### config.mk
export PLATFORM = ihp-sg13g2
export DESIGN_NAME = iter_divider
export DESIGN_NICKNAME = d
export VERILOG_FILES = /design/src/rtl/iter_divider.sv
export SDC_FILE = /design/constraint.sdc
export NUM_CORES = 1
export LEC_CHECK = 0
export ABC_CLOCK_PERIOD_IN_PS = 7100
export BUFFER_PORTS_ARGS = -buffer_cell sg13g2_buf_2
export CAP_MARGIN = 20
export CORE_AREA = 24 24 270 273
export CTS_BUF_LIST = sg13g2_buf_8
export DETAILED_ROUTE_END_ITERATION = 7
export DIE_AREA = 0 0 294 297
export GPL_ROUTABILITY_DRIVEN = 0
export PLACE_DENSITY = 0.54
export SETUP_SLACK_MARGIN = 0.2
export SYNTH_ARGS = -nofsm -noshare
export SYNTH_HDL_FRONTEND = slang
export SYNTH_HIERARCHICAL = 1
export SYNTH_SLANG_ARGS = --single-unit
### constraint.sdc
create_clock -name clock -period 7.1 [get_ports clock]
set_clock_uncertainty 0.15 [all_clocks]
set_input_delay 0.355 -clock clock [delete_from_list [all_inputs] [get_ports clock]]
set_output_delay 0.355 -clock clock [all_outputs]
set_load 0.005 [all_outputs]
### src/rtl/iter_divider.sv
// Multi-cycle signed restoring divider: one quotient bit per clock through a
// 32-bit carry-lookahead adder, with sign fix-up after the magnitude loop.

module cla_32 (
  input  logic [31:0] i_a,
  input  logic [31:0] i_b,
  input  logic        i_cin,
  output logic [31:0] o_sum,
  output logic        o_cout
);
  logic [31:0] w_g;
  logic [31:0] w_p;
  logic [32:0] w_c;

  assign w_g = i_a & i_b;
  assign w_p = i_a ^ i_b;

  // Carries resolved by lookahead inside each 4-bit group, rippling between groups
  always_comb begin
    w_c    = 33'd0;
    w_c[0] = i_cin;
    for (int k = 0; k < 8; k++) begin
      w_c[4*k+1] = w_g[4*k] | (w_p[4*k] & w_c[4*k]);
      w_c[4*k+2] = w_g[4*k+1] | (w_p[4*k+1] & w_g[4*k])
                 | (w_p[4*k+1] & w_p[4*k] & w_c[4*k]);
      w_c[4*k+3] = w_g[4*k+2] | (w_p[4*k+2] & w_g[4*k+1])
                 | (w_p[4*k+2] & w_p[4*k+1] & w_g[4*k])
                 | (w_p[4*k+2] & w_p[4*k+1] & w_p[4*k] & w_c[4*k]);
      w_c[4*k+4] = w_g[4*k+3] | (w_p[4*k+3] & w_g[4*k+2])
                 | (w_p[4*k+3] & w_p[4*k+2] & w_g[4*k+1])
                 | (w_p[4*k+3] & w_p[4*k+2] & w_p[4*k+1] & w_g[4*k])
                 | (w_p[4*k+3] & w_p[4*k+2] & w_p[4*k+1] & w_p[4*k] & w_c[4*k]);
    end
  end

  assign o_sum  = w_p ^ w_c[31:0];
  assign o_cout = w_c[32];
endmodule

module negate_32 (
  input  logic [31:0] i_x,
  output logic [31:0] o_y
);
  assign o_y = ~i_x + 32'd1;
endmodule

module iter_divider #(
  parameter int WIDTH = 32
) (
  input  logic             clock,
  input  logic             reset,
  input  logic             start,
  input  logic [WIDTH-1:0] dividend,
  input  logic [WIDTH-1:0] divisor,
  output logic [WIDTH-1:0] quotient,
  output logic [WIDTH-1:0] remainder,
  output logic             exception,
  output logic             busy,
  output logic             result_rdy
);
  generate
    if (WIDTH != 32) begin : g_width_check
      $error("iter_divider: only WIDTH=32 is supported");
    end
  endgenerate

  typedef enum logic [1:0] {
    S_IDLE = 2'd0,
    S_RUN  = 2'd1,
    S_FIX  = 2'd2,
    S_DONE = 2'd3
  } state_t;

  state_t      r_state;
  state_t      w_next;
  logic [4:0]  r_cnt;
  logic [31:0] r_q;
  logic [31:0] r_r;
  logic [31:0] r_div;
  logic        r_neg_q;
  logic        r_neg_r;
  logic        r_exc;

  logic        w_accept;
  logic        w_div0;
  logic        w_ovf;
  logic        w_shift_out;
  logic [31:0] w_r_sh;
  logic [31:0] w_sum;
  logic        w_cout;
  logic        w_t_pos;
  logic [31:0] w_neg_a_in;
  logic [31:0] w_neg_b_in;
  logic [31:0] w_neg_a;
  logic [31:0] w_neg_b;

  assign w_accept = start && ((r_state == S_IDLE) || (r_state == S_DONE));
  assign w_div0   = (divisor == 32'd0);
  assign w_ovf    = (dividend == 32'h8000_0000) && (divisor == 32'hFFFF_FFFF);

  // Trial subtract {shift_out, R} - {0, |divisor|}; non-negative when bit 32 clears
  assign w_shift_out = r_r[31];
  assign w_r_sh      = {r_r[30:0], r_q[31]};
  assign w_t_pos     = w_shift_out ^ w_cout;

  cla_32 u_trial (
    .i_a    (w_r_sh),
    .i_b    (~r_div),
    .i_cin  (1'b1),
    .o_sum  (w_sum),
    .o_cout (w_cout)
  );

  // The negators take operand magnitudes at start and apply signs in FIX
  assign w_neg_a_in = (r_state == S_FIX) ? r_q : dividend;
  assign w_neg_b_in = (r_state == S_FIX) ? r_r : divisor;

  negate_32 u_neg_a (.i_x(w_neg_a_in), .o_y(w_neg_a));
  negate_32 u_neg_b (.i_x(w_neg_b_in), .o_y(w_neg_b));

  // Next-state logic
  always_comb begin
    w_next = r_state;
    case (r_state)
      S_IDLE, S_DONE: begin
        if (w_accept) begin
          if (w_div0 || w_ovf) w_next = S_DONE;
          else                 w_next = S_RUN;
        end else begin
          w_next = S_IDLE;
        end
      end
      S_RUN: begin
        if (r_cnt == 5'd31) w_next = S_FIX;
        else                w_next = S_RUN;
      end
      S_FIX:   w_next = S_DONE;
      default: w_next = S_IDLE;
    endcase
  end

  // State register, iteration datapath and registered result outputs
  always_ff @(posedge clock) begin
    if (reset) begin
      r_state    <= S_IDLE;
      r_cnt      <= 5'd0;
      r_q        <= 32'd0;
      r_r        <= 32'd0;
      r_div      <= 32'd0;
      r_neg_q    <= 1'b0;
      r_neg_r    <= 1'b0;
      r_exc      <= 1'b0;
      quotient   <= 32'd0;
      remainder  <= 32'd0;
      exception  <= 1'b0;
      busy       <= 1'b0;
      result_rdy <= 1'b0;
    end else begin
      r_state    <= w_next;
      result_rdy <= 1'b0;
      case (r_state)
        S_RUN: begin
          r_cnt <= r_cnt + 5'd1;
          r_q   <= {r_q[30:0], w_t_pos};
          r_r   <= w_t_pos ? w_sum : w_r_sh;
        end
        S_FIX: begin
          if (r_neg_q) r_q <= w_neg_a;
          if (r_neg_r) r_r <= w_neg_b;
          r_exc <= 1'b0;
        end
        S_DONE: begin
          quotient   <= r_q;
          remainder  <= r_r;
          exception  <= r_exc;
          result_rdy <= 1'b1;
          busy       <= 1'b0;
        end
        default: ;
      endcase
      if (w_accept) begin
        busy    <= 1'b1;
        r_cnt   <= 5'd0;
        r_neg_q <= dividend[31] ^ divisor[31];
        r_neg_r <= dividend[31];
        r_div   <= divisor[31] ? w_neg_b : divisor;
        if (w_div0) begin
          r_q   <= 32'd0;
          r_r   <= dividend;
          r_exc <= 1'b1;
        end else if (w_ovf) begin
          r_q   <= 32'h8000_0000;
          r_r   <= 32'd0;
          r_exc <= 1'b1;
        end else begin
          r_q   <= dividend[31] ? w_neg_a : dividend;
          r_r   <= 32'd0;
          r_exc <= 1'b0;
        end
      end
    end
  end
endmodule

# [Word-level counts from Yosys, hierarchy flattened]
# Index checks and enable logic that the tools add are counted.
[word_totals] regBits=173 latchBits=0 mem_bits_rw=0 rom_bits=0 in_bits=67 output_inout_bits=67 word_cells=274 n_memories=0
[classes] add_sub_neg=3 n_mul=0 n_div=0 n_lt_le_gt_ge=0 n_eq_ne=8 shifts=0 muxes=25 n_bitwise=212 reduce_logical=13
[ops] operator="$mux W32" count=12
[ops] operator="$pmux W32 S2" count=2
[ops] operator="$and A1 B1 Y1" count=124
[ops] operator="$not A32 Y32" count=3
[ops] operator="$or A1 B1 Y1" count=80
[ops] operator="$add A32 B1 Y32 const B" count=2
[ops] operator="$eq A32 B32 Y1 const B" count=2
[ops] operator="$xor A32 B32 Y32" count=2
[ops] operator="$and A32 B32 Y32" count=1
[ops] operator="$logic_not A32 Y1" count=1
[ops] operator="$mux W1" count=7
[ops] operator="$mux W2" count=3
[ops] operator="$ne A3 B3 Y1 const B" count=2
[ops] operator="$pmux W2 S3" count=1
[ops] operator="$add A5 B1 Y5 const B" count=1
[ops] operator="$eq A5 B5 Y1 const B" count=1
[ops] operator="$eq A2 B2 Y1 const B" count=2
[ops] operator="$reduce_and A2 Y1" count=2
[ops] operator="$reduce_bool A2 Y1" count=2
[ops] operator="$reduce_or A2 Y1" count=2
[ops] operator="$reduce_bool A3 Y1" count=1
[ops] operator="$eq A2 B1 Y1 const B" count=1
[ops] operator="$logic_and A1 B1 Y1" count=2
[ops] operator="$logic_not A2 Y1" count=1
[ops] operator="2 further kinds" count=4

# [Logic depth before layout (Yosys ltp)]
# Gate-level depths: netlist of run 1.
[logic_depth] ltp_word=25 ltp_mapped=20 depth_no_buf=18

# [Modules after synthesis]
# Netlist of run 1, hierarchy kept.
[by_module_without_submodules] module="iter_divider" n_inst=1 cells_per_inst=1221 area_each_um2=19258.0 seq_area_each_um2=8475.1
[by_module_without_submodules] module="cla_32" n_inst=1 cells_per_inst=279 area_each_um2=2857.5 seq_area_each_um2=0.0
[by_module_without_submodules] module="negate_32 at u_neg_a" n_inst=1 cells_per_inst=75 area_each_um2=925.3 seq_area_each_um2=0.0
[by_module_without_submodules] module="negate_32 at u_neg_b" n_inst=1 cells_per_inst=77 area_each_um2=905.4 seq_area_each_um2=0.0

# [Least setup slack after synthesis of run 1]
# No wires, ideal clock.
[synth_timing] kind="flip-flop to flip-flop" startpoint="register r_div[5]" endpoint="register r_r[10]" setup_time_ns=0.135 arrival_time_ns=2.659 t_required_ns=6.815 slack_ns=4.155 path_stages_with_launch=20 n_path_buf=2 synth_period_minus_slack_ns=2.945 path_cell_list="dfrbpq_1 > inv_1 > xor2_1 > nand3_1 > nor4_2 > a221oi_1 > o21ai_1 > and4_1 > a21oi_2 > a221oi_1 > o21ai_1 > a22oi_1 > nor4_1 > nor4_1 > xor2_1 > buf_2 > buf_1 > o21ai_1 > a221oi_1 > a221oi_1"
[synth_between] elab_chain_len=22 elab_cells_between_ends=30 classes_between="3 x mux; 27 x bitwise"
[synth_rtl] item="start, declared" line="79" source="logic [31:0] r_div;"
[synth_rtl] item="start signal, assigned" line="186" source="r_div <= divisor[31] ? w_neg_b : divisor;"
[synth_rtl] item="$not A32 Y32 (*)" line="108" source=".i_b (~r_div),"
[synth_rtl] item="$and A32 B32 Y32 / $xor A32 B32 Y32 (equally long branches)" line="15, 16"
[synth_rtl] item="$and A1 B1 Y1, on equally long branches" line="30, 31, 32"
[synth_rtl] item="$or A1 B1 Y1 (tied with other cells)" line="30" source="| (w_p[4*k+3] & w_p[4*k+2] & w_g[4*k+1])"
[synth_rtl] item="$or A1 B1 Y1 / $and A1 B1 Y1 (equally long branches)" line="31, 32"
[synth_rtl] item="$or A1 B1 Y1 (*)" line="32" source="| (w_p[4*k+3] & w_p[4*k+2] & w_p[4*k+1] & w_p[4*k] & w_c[4*k]);"
[synth_rtl] item="$and A1 B1 Y1 (*)" line="32"
[synth_rtl] item="$or A1 B1 Y1 (*)" line="32"
[synth_rtl] item="[7 not listed]"
[synth_rtl] item="$or A1 B1 Y1 (*)" line="32"
[synth_rtl] item="$and A1 B1 Y1 (*)" line="32"
[synth_rtl] item="$or A1 B1 Y1 (*)" line="32"
[synth_rtl] item="via w_cout" line="90" source="logic w_cout;"
[synth_rtl] item="$xor A1 B1 Y1 (*)" line="104" source="assign w_t_pos = w_shift_out ^ w_cout;"
[synth_rtl] item="$mux W32 (*)" line="165" source="r_r <= w_t_pos ? w_sum : w_r_sh;"
[synth_rtl] item="$pmux W32 S2 (*)" line="161" source="case (r_state)"
[synth_rtl] item="$mux W32 (*)" line="181" source="if (w_accept) begin"
[synth_rtl] item="end signal, assigned" line="165"
[synth_rtl] item="end signal, assigned" line="169" source="if (r_neg_r) r_r <= w_neg_b;"
[synth_rtl] item="end signal, assigned" line="189" source="r_r <= dividend;"
[synth_rtl] item="end, declared" line="78" source="logic [31:0] r_r;"
# The timed path passes the listed nets; every way through them passes the cells marked *.
# A chain may end at the register's enable or synchronous reset.

# [Worst setup path in the final report of run 1]
[layout_timing] startpoint="register r_r[6]" endpoint="register r_r[9]"
[layout_between] elab_chain_len=22 elab_cells_between_ends=36 classes_between="1 x add/sub; 5 x mux; 30 x bitwise"
[layout_rtl] item="$xor A32 B32 Y32" line="16" source="assign w_p = i_a ^ i_b;"
[layout_rtl] item="$and A1 B1 Y1, on equally long branches"
[layout_rtl] item="$or A1 B1 Y1 (tied with other cells)" line="29" source="w_c[4*k+4] = w_g[4*k+3] | (w_p[4*k+3] & w_g[4*k+2])"
[layout_rtl] item="$or A1 B1 Y1 (tied with other cells)" line="30"
[layout_rtl] item="$or A1 B1 Y1 / $and A1 B1 Y1 (equally long branches)" line="31, 32"
[layout_rtl] item="$or A1 B1 Y1 (*)" line="32"
[layout_rtl] item="$and A1 B1 Y1 (*)" line="32"
[layout_rtl] item="$or A1 B1 Y1 (*)" line="32"
[layout_rtl] item="[7 not listed]"
[layout_rtl] item="$or A1 B1 Y1 (*)" line="32"
[layout_rtl] item="$and A1 B1 Y1 (*)" line="32"
[layout_rtl] item="$or A1 B1 Y1 (*)" line="32"
[layout_rtl] item="via w_cout" line="90"
[layout_rtl] item="$xor A1 B1 Y1 (*)" line="104"
[layout_rtl] item="$mux W32 (*)" line="165"
[layout_rtl] item="$pmux W32 S2 (*)" line="161"
[layout_rtl] item="$mux W32 (*)" line="181"
# The timed path passes the listed nets; every way through them passes the cells marked *. The select of a mux whose other input is x is not followed.

==> results of run 1 <==
sequential cells by signal, summed over array words and instances (netlist names), 2 cells and up:
register / count
r_r: 32
r_q: 32
quotient: 32
r_cnt: 5
r_state: 2
remainder: 32
r_div: 32
cells in the mapped netlist, drive strengths merged:
| library cell | count | area share [%] |
|---|---|---|
| nand2 | 209 | 6.4 |
| dfrbpq | 173 | 35 |
| nor2 | 137 | 4.2 |
| buf | 125 | 5.8 |
| a21oi | 121 | 4.6 |
| o21ai | 110 | 4.2 |
| a221oi | 105 | 6.4 |
| mux2 | 99 | 7.5 |
| inv | 88 | 2.0 |
| xnor2 | 77 | 4.7 |
| nor4 | 71 | 3.7 |
| nor3 | 64 | 2.6 |
| nor2b | 48 | 1.8 |
| nand3 | 44 | 1.7 |
| xor2 | 44 | 2.7 |
| a21o | 38 | 2.0 |
| and2 | 17 | 0.65 |
| nand4 | 16 | 0.73 |
| nand2b | 15 | 0.57 |
| or2 | 15 | 0.58 |
| or3 | 9 | 0.48 |
| nand3b | 8 | 0.42 |
| a22oi | 6 | 0.27 |
| or4 | 5 | 0.30 |
| and3 | 4 | 0.21 |
| and4 | 3 | 0.18 |
| tiehi | 1 | 0.030 |
kinds of logic (layout without fill, tap and decap cells):
group | count (synthesis) | in the layout
AND/OR/NAND/NOR | 665 | 665
other | 1 | 176
flip-flops | 173 | 173
AO/OA/AOI/OAI | 380 | 380
multiplexers | 99 | 99
buffers and inverters | 213 | 446
XOR/XNOR | 121 | 121
worst paths after layout:
check	endpoint
hold reg to reg	remainder[21]
hold / removal	r_r[4]
setup reg to reg	r_r[9]
setup / recovery	r_r[9]
stage by stage:
stage          instances  util [%]
2_1_floorplan       1827         -
3_3_place_gp        1998      43.4
3_5_place_dp        1998      43.4
4_1_cts             2060      45.5
5_1_grt             2060      45.5
6_report            2060      45.5
area by class of cell:
| class | instances | area, um2 |
|---|---|---|
| clock buffers | 49 | 1160 |
| clock inverters | 13 | 70.8 |
| fillers | 3782 | 32900 |
| tie cells | 176 | 1280 |
| inverters | 88 | 481 |
| repair buffers | 296 | 2390 |
| flip-flops and latches | 173 | 8480 |
| multi-input cells | 1265 | 13600 |
layer usage:
layer	vias to the layer above	wire length (um)	GRT usage, %	part of all wire (%)
Metal1	6604	-	-	-
Metal2	5867	31300	21.6	51
Metal3	306	27000	14.6	44
Metal4	4	2650	0.704	4.3
Metal5	-	40	0	0.066
power groups by stage:
stage / clock (mW) / sequential, mW / combinational, mW
final: 0.836 / 1.49 / 0.784
after global routing: 0.895 / 1.50 / 0.870
after CTS: 0.850 / 1.49 / 0.774
after detailed placement: 0 / 1.50 / 0.769
after global placement: 0 / 1.50 / 0.764
after floorplan: 0 / 1.48 / 0.592
worst max-delay path, cell delays in order (launching register included):
cell	delay [ps]
dfrbpq_1	190
buf_1	150
o21ai_1	100
a21o_1	160
nor3_1	190
a221oi_1	270
o21ai_1	170
and4_1	190
a21oi_2	110
a221oi_1	170
o21ai_1	200
a22oi_1	200
nor4_1	100
nor4_1	200
xor2_1	210
buf_1	190
buf_1	180
buf_1	190
buf_1	220
buf_1	210
nand2_1	90
o21ai_1	50
a221oi_1	90
a221oi_1	150
==> impl_metrics.py, run 1 <==
metrics = {
    "route": {
        "routedWlPerCell_um": 29.6,
        "drcViolationCount": 0,
        "vias": 12781,
        "drt_wl_total_mm": 60.9,
        "postRouteAntennaNets": 0,
        "initialDrtViolationCount": 820,
        "dr.pass1.iters": 4,
        "viasPerCell": 6.20,
    },
    "critical_path": {
        "ff2ff_setup_slack_ps": 2830,
        "start_kind": "flip-flop",
        "critPathCaptureType": "flip-flop",
        "crit_fanout": 8,
        "required_ps": 7120,
        "crit_type": "flip-flop to flip-flop",
        "worstPathArrival_ps": 4300,
        "r2r-start": "r_r[6]",
        "rr_worst_depth": 23,
        "crit_path_start": "r_r[6]",
    },
    "placement": {
        "dp_slack_ps": 2900,
        "place_hpwl_mm": 49.8,
        "place_area_um2": 26200,
        "portBuffers": 133,
    },
    "synthesis": {
        "synthMuxAreaShare_pct": 7.50,
        "synth_comb_area_leader": "simple AND/OR/NAND/NOR gates",
        "ys_seq_elements": 173,
        "netlist-cell-type-count": 40,
        "synth_compound_gate_area_share_pct": 17.4,
        "post_synth.cell_area_avg_um2": 14.5,
        "synth_xor_xnor_area_share_pct": 7.33,
        "ys_seq_area_share_pct": 35.4,
        "synthCells": 1652,
        "syn-cell-area_um2": 23900,
        "synthSimpleGateAreaFrac_pct": 24.5,
        "yosysWarnings": 6,
    },
    "floorplan": {
        "die_w_um": 294,
        "die_h_um": 297,
        "die_area_um2": 87300,
        "start_util_pct": 39.7,
        "ios": 134,
        "core_um2": 60400,
        "rows": 65,
        "nWellTaps": 0,
    },
    "clocking": {
        "cts_tree": "done",
        "htreeDepth": 5,
        "clock_sinks": 173,
        "cts_resized": 0,
        "post-cts-setup-buffers": 0,
        "clkLatencyLatePin_ps": 320,
        "holdBufCountCts": 0,
        "clk_path_buf_depth": 3,
        "cts.clk_slew.worst_paths_ps": 30,
        "cts_buffers": 49,
        "cts_root_buf": "buf_8",
    },
    "power_and_ir_drop": {
        "pwr-share-comb_pct": 25.2,
        "p_int_mw": 2.24,
        "p_clk_share_pct": 26.9,
        "vdd_drop_max_mv": 2.74,
        "leakagePower_nw": 2150,
        "p_sw_share_pct": 27.8,
        "p_switching_uw": 864,
        "seq_power_share_pct": 47.9,
        "p_per_area_nw_per_um2": 113,
        "report.power.total_mw": 3.11,
    },
    "global_route": {
        "grt_overflow": 0,
        "grt_max_degree": 17,
        "grt_util_all_layers_pct": 9.05,
        "grt_first_pass_wirelength_mm": 91.6,
        "grt_pass1_vias": 12992,
        "antenna_found_initial": 0,
    },
    "final_layout": {
        "nets": 2116,
        "n_antenna_cell": 0,
        "drive_gt1_share_pct": 10.2,
        "final_common_cell": "nand2_1",
        "final_area_um2": 27500,
        "area_growth_syn_to_layout_pct": 14.6,
        "final_cell_mix": "nand2_1 (205), tiehi (176), dfrbpq_1 (173)",
    },
    "timing": {
        "rsz0062_at_grt": "no",
        "period_needed_ps": 4270,
        "slew_headroom_pct": 81.3,
        "worst_pin_slew_ps": 468,
        "drv_fanout": 1,
        "whs_ps": 120,
        "finalSetupViolCount": 0,
        "clock.fmax_mhz": 234,
        "drv_slew": 0,
        "hold_viol_final": 0,
        "tns_ps": 0,
        "fin_crit_sh_pct": 60.2,
        "worst_slack_ps": 2830,
    },
    "job": {
        "cap_viol_max_count": 0,
    },
    "run_status": {
        "violations": "fanout limit",
        "outcome": "finished with violations",
    },
    "worst_hold_path": {
        "hp-start": "dividend[4]",
        "worst_hold_path.num_cells": 3,
        "hold_path_class": "input port to flip-flop",
    },
}
Power figures use the tool's default switching activity.
==> run 2: changes to the inputs <==
ABC_CLOCK_PERIOD_IN_PS = 3950   (was 7100)
clock period = 3.95 ns   (was 7.1 ns; I/O delays follow)
==> impl_metrics.py, run 2 (synthesis results as in run 1) <==
metrics = {
    "run_status": {
        "outcome": "finished with violations",
        "violations": "fanout limit",
    },
    "route": {
        "metal2Wirelength_mm": 31.6,
        "vias": 13058,
        "drcViolationCount": 0,
        "initialDrtViolationCount": 897,
        "dr.pass1.iters": 5,
        "drt_wl_total_mm": 61.6,
        "routedWlPerCell_um": 29.2,
        "postRouteAntennaNets": 0,
        "viasPerCell": 6.20,
        "wl_metal3_mm": 27.1,
        "wl_metal4_mm": 2.84,
    },
    "critical_path": {
        "cpPeakStageDelay_ps": 230,
        "crit_chain": "inv_1 > xor2_1 > nand3_1 > nor4_2 > a221oi_1 > o21ai_1 > and4_1 > a21oi_2 > a221oi_1 > o21ai_1 > a22oi_1 > nor4_2 > nor4_2 > xor2_1 > buf_8 > buf_2 > buf_4 > nand2_1 > o21ai_1 > a221oi_1 > a221oi_1",
        "crit_path_start": "r_div[5]",
        "ff2ff_setup_slack_ps": 450,
        "critPathCaptureType": "flip-flop",
        "required_ps": 3970,
        "rr_endpoint": "r_r[9]",
        "worstPathArrival_ps": 3520,
        "crit_slowest_cell": "a22oi_1",
        "rr_worst_depth": 21,
        "start_kind": "flip-flop",
        "crit_end": "r_r[9]",
        "cpMostUsedCell": "a221oi_1",
        "crit_fanout": 8,
        "r2r-start": "r_div[5]",
        "crit_type": "flip-flop to flip-flop",
    },
    "timing": {
        "slew_headroom_pct": 84.6,
        "drv_fanout": 1,
        "clock.fmax_mhz": 286,
        "tns_ps": 0,
        "drv_slew": 0,
        "rsz0062_at_grt": "no",
        "period_needed_ps": 3500,
        "worst_pin_slew_ps": 385,
        "fin_crit_sh_pct": 88.6,
        "hold_viol_final": 0,
        "finalSetupViolCount": 0,
    },
    "worst_hold_path": {
        "hold_path_class": "input port to flip-flop",
    },
    "final_layout": {
        "final_area_um2": 28100,
        "n_antenna_cell": 0,
        "drive_gt1_share_pct": 10.6,
        "nets": 2162,
        "area_growth_syn_to_layout_pct": 17.3,
        "finish.utilization_pct": 46.5,
        "final_cell_mix": "nand2_1 (205), tiehi (176), buf_1 (175)",
        "final_common_cell": "nand2_1",
    },
    "placement": {
        "portBuffers": 133,
        "place_hpwl_mm": 50.3,
        "place_area_um2": 26300,
    },
    "clocking": {
        "clock_sinks": 173,
        "cts.clk_slew.worst_paths_ps": 30,
        "cts_tree": "done",
        "clkLatencyLatePin_ps": 320,
        "cts_buffers": 49,
        "clk_path_buf_depth": 3,
        "cts_root_buf": "buf_8",
        "htreeDepth": 5,
    },
    "global_route": {
        "grt_max_degree": 17,
        "grt_util_all_layers_pct": 9.12,
        "grt_overflow": 0,
        "grt_first_pass_wirelength_mm": 92.0,
        "antenna_found_initial": 0,
        "grt_pass1_vias": 12956,
    },
    "floorplan": {
        "core_um2": 60400,
        "die_area_um2": 87300,
        "die_w_um": 294,
        "rows": 65,
        "nWellTaps": 0,
        "ios": 134,
        "start_util_pct": 39.7,
        "die_h_um": 297,
    },
    "power_and_ir_drop": {
        "vdd_drop_max_mv": 5.76,
        "p_per_area_nw_per_um2": 204,
        "leakagePower_nw": 2120,
    },
    "job": {
        "cap_viol_max_count": 0,
    },
}
[run 2: cell count changes in the layout (fill, tap and decap cells not counted)]
cell	previous run	this run
buf_1	163	175
buf_2	133	140
buf_4	0	1
buf_8	49	50
dlygate4sd3_1	0	25
nor4_1	60	57
nor4_2	11	14
[run 2: timing repair]
item                                    CTS  global route
pin swaps                                 1            13
endpoints found under the setup margin    7            31
gates resized for setup                   0             9
hold buffers                             25             0
setup buffers                             2             8
hold endpoints to repair                 25             0
[run 2: per-stage QoR]
stage                     hold slack (ps)  setup WS, ps  power (mW)  instances
final                                19.9           451        5.72       2106
after global routing                 3.57           151        6.00       2106
after CTS                            1.74           387        5.70       2098
after detailed placement              140           179        4.13       2009
after global placement                135           309        4.12       2009
after floorplan                       123          1010        3.72       1827
[run 2: worst min-delay path by stage]
stage                              from            end  slack, ps  cells after the start
after detailed placement  remainder[20]  remainder[20]        140                      2
after floorplan                   r_exc      exception        120                      2
final                      dividend[24]        r_r[24]         20                      3
after global placement    remainder[20]  remainder[20]        140                      2
after global routing       dividend[14]        r_r[14]          4                      3
after CTS                  dividend[14]        r_r[14]          2                      3
[run 2: power breakdown]
| group | switching, mW | internal [mW] |
|---|---|---|
| Clock | 0.586 | 0.919 |
| Combinational | 0.904 | 0.634 |
| Sequential | 0.119 | 2.56 |
| Total | 1.61 | 4.11 |
[run 2: cell type report]
type	instances	area, um2
clock inverter	13	70.8
inverter	88	481
tie	176	1280
clock buffer	49	1160
timing repair buffer	342	2990
sequential	173	8480
multi-input combinational	1265	13600
fill	3774	32300
[run 2: metal layers]
layer | part of all wire (%) | global-route usage, % | up-vias
Metal4 | 4.6 | 0.218 | 4
Metal2 | 51 | 22.3 | 5948
Metal3 | 44 | 14.7 | 407
Metal1 | - | - | 6699
Metal5 | 0.029 | 0 | -
[run 2: critical path: cells and delay by family, from the launching register on]
family	cells	cell delay, ps
buffers and inverters	4	460
AND/OR/NAND/NOR	6	870
AO/OA/AOI/OAI	9	1330
flip-flops	1	180
XOR/XNOR	2	350
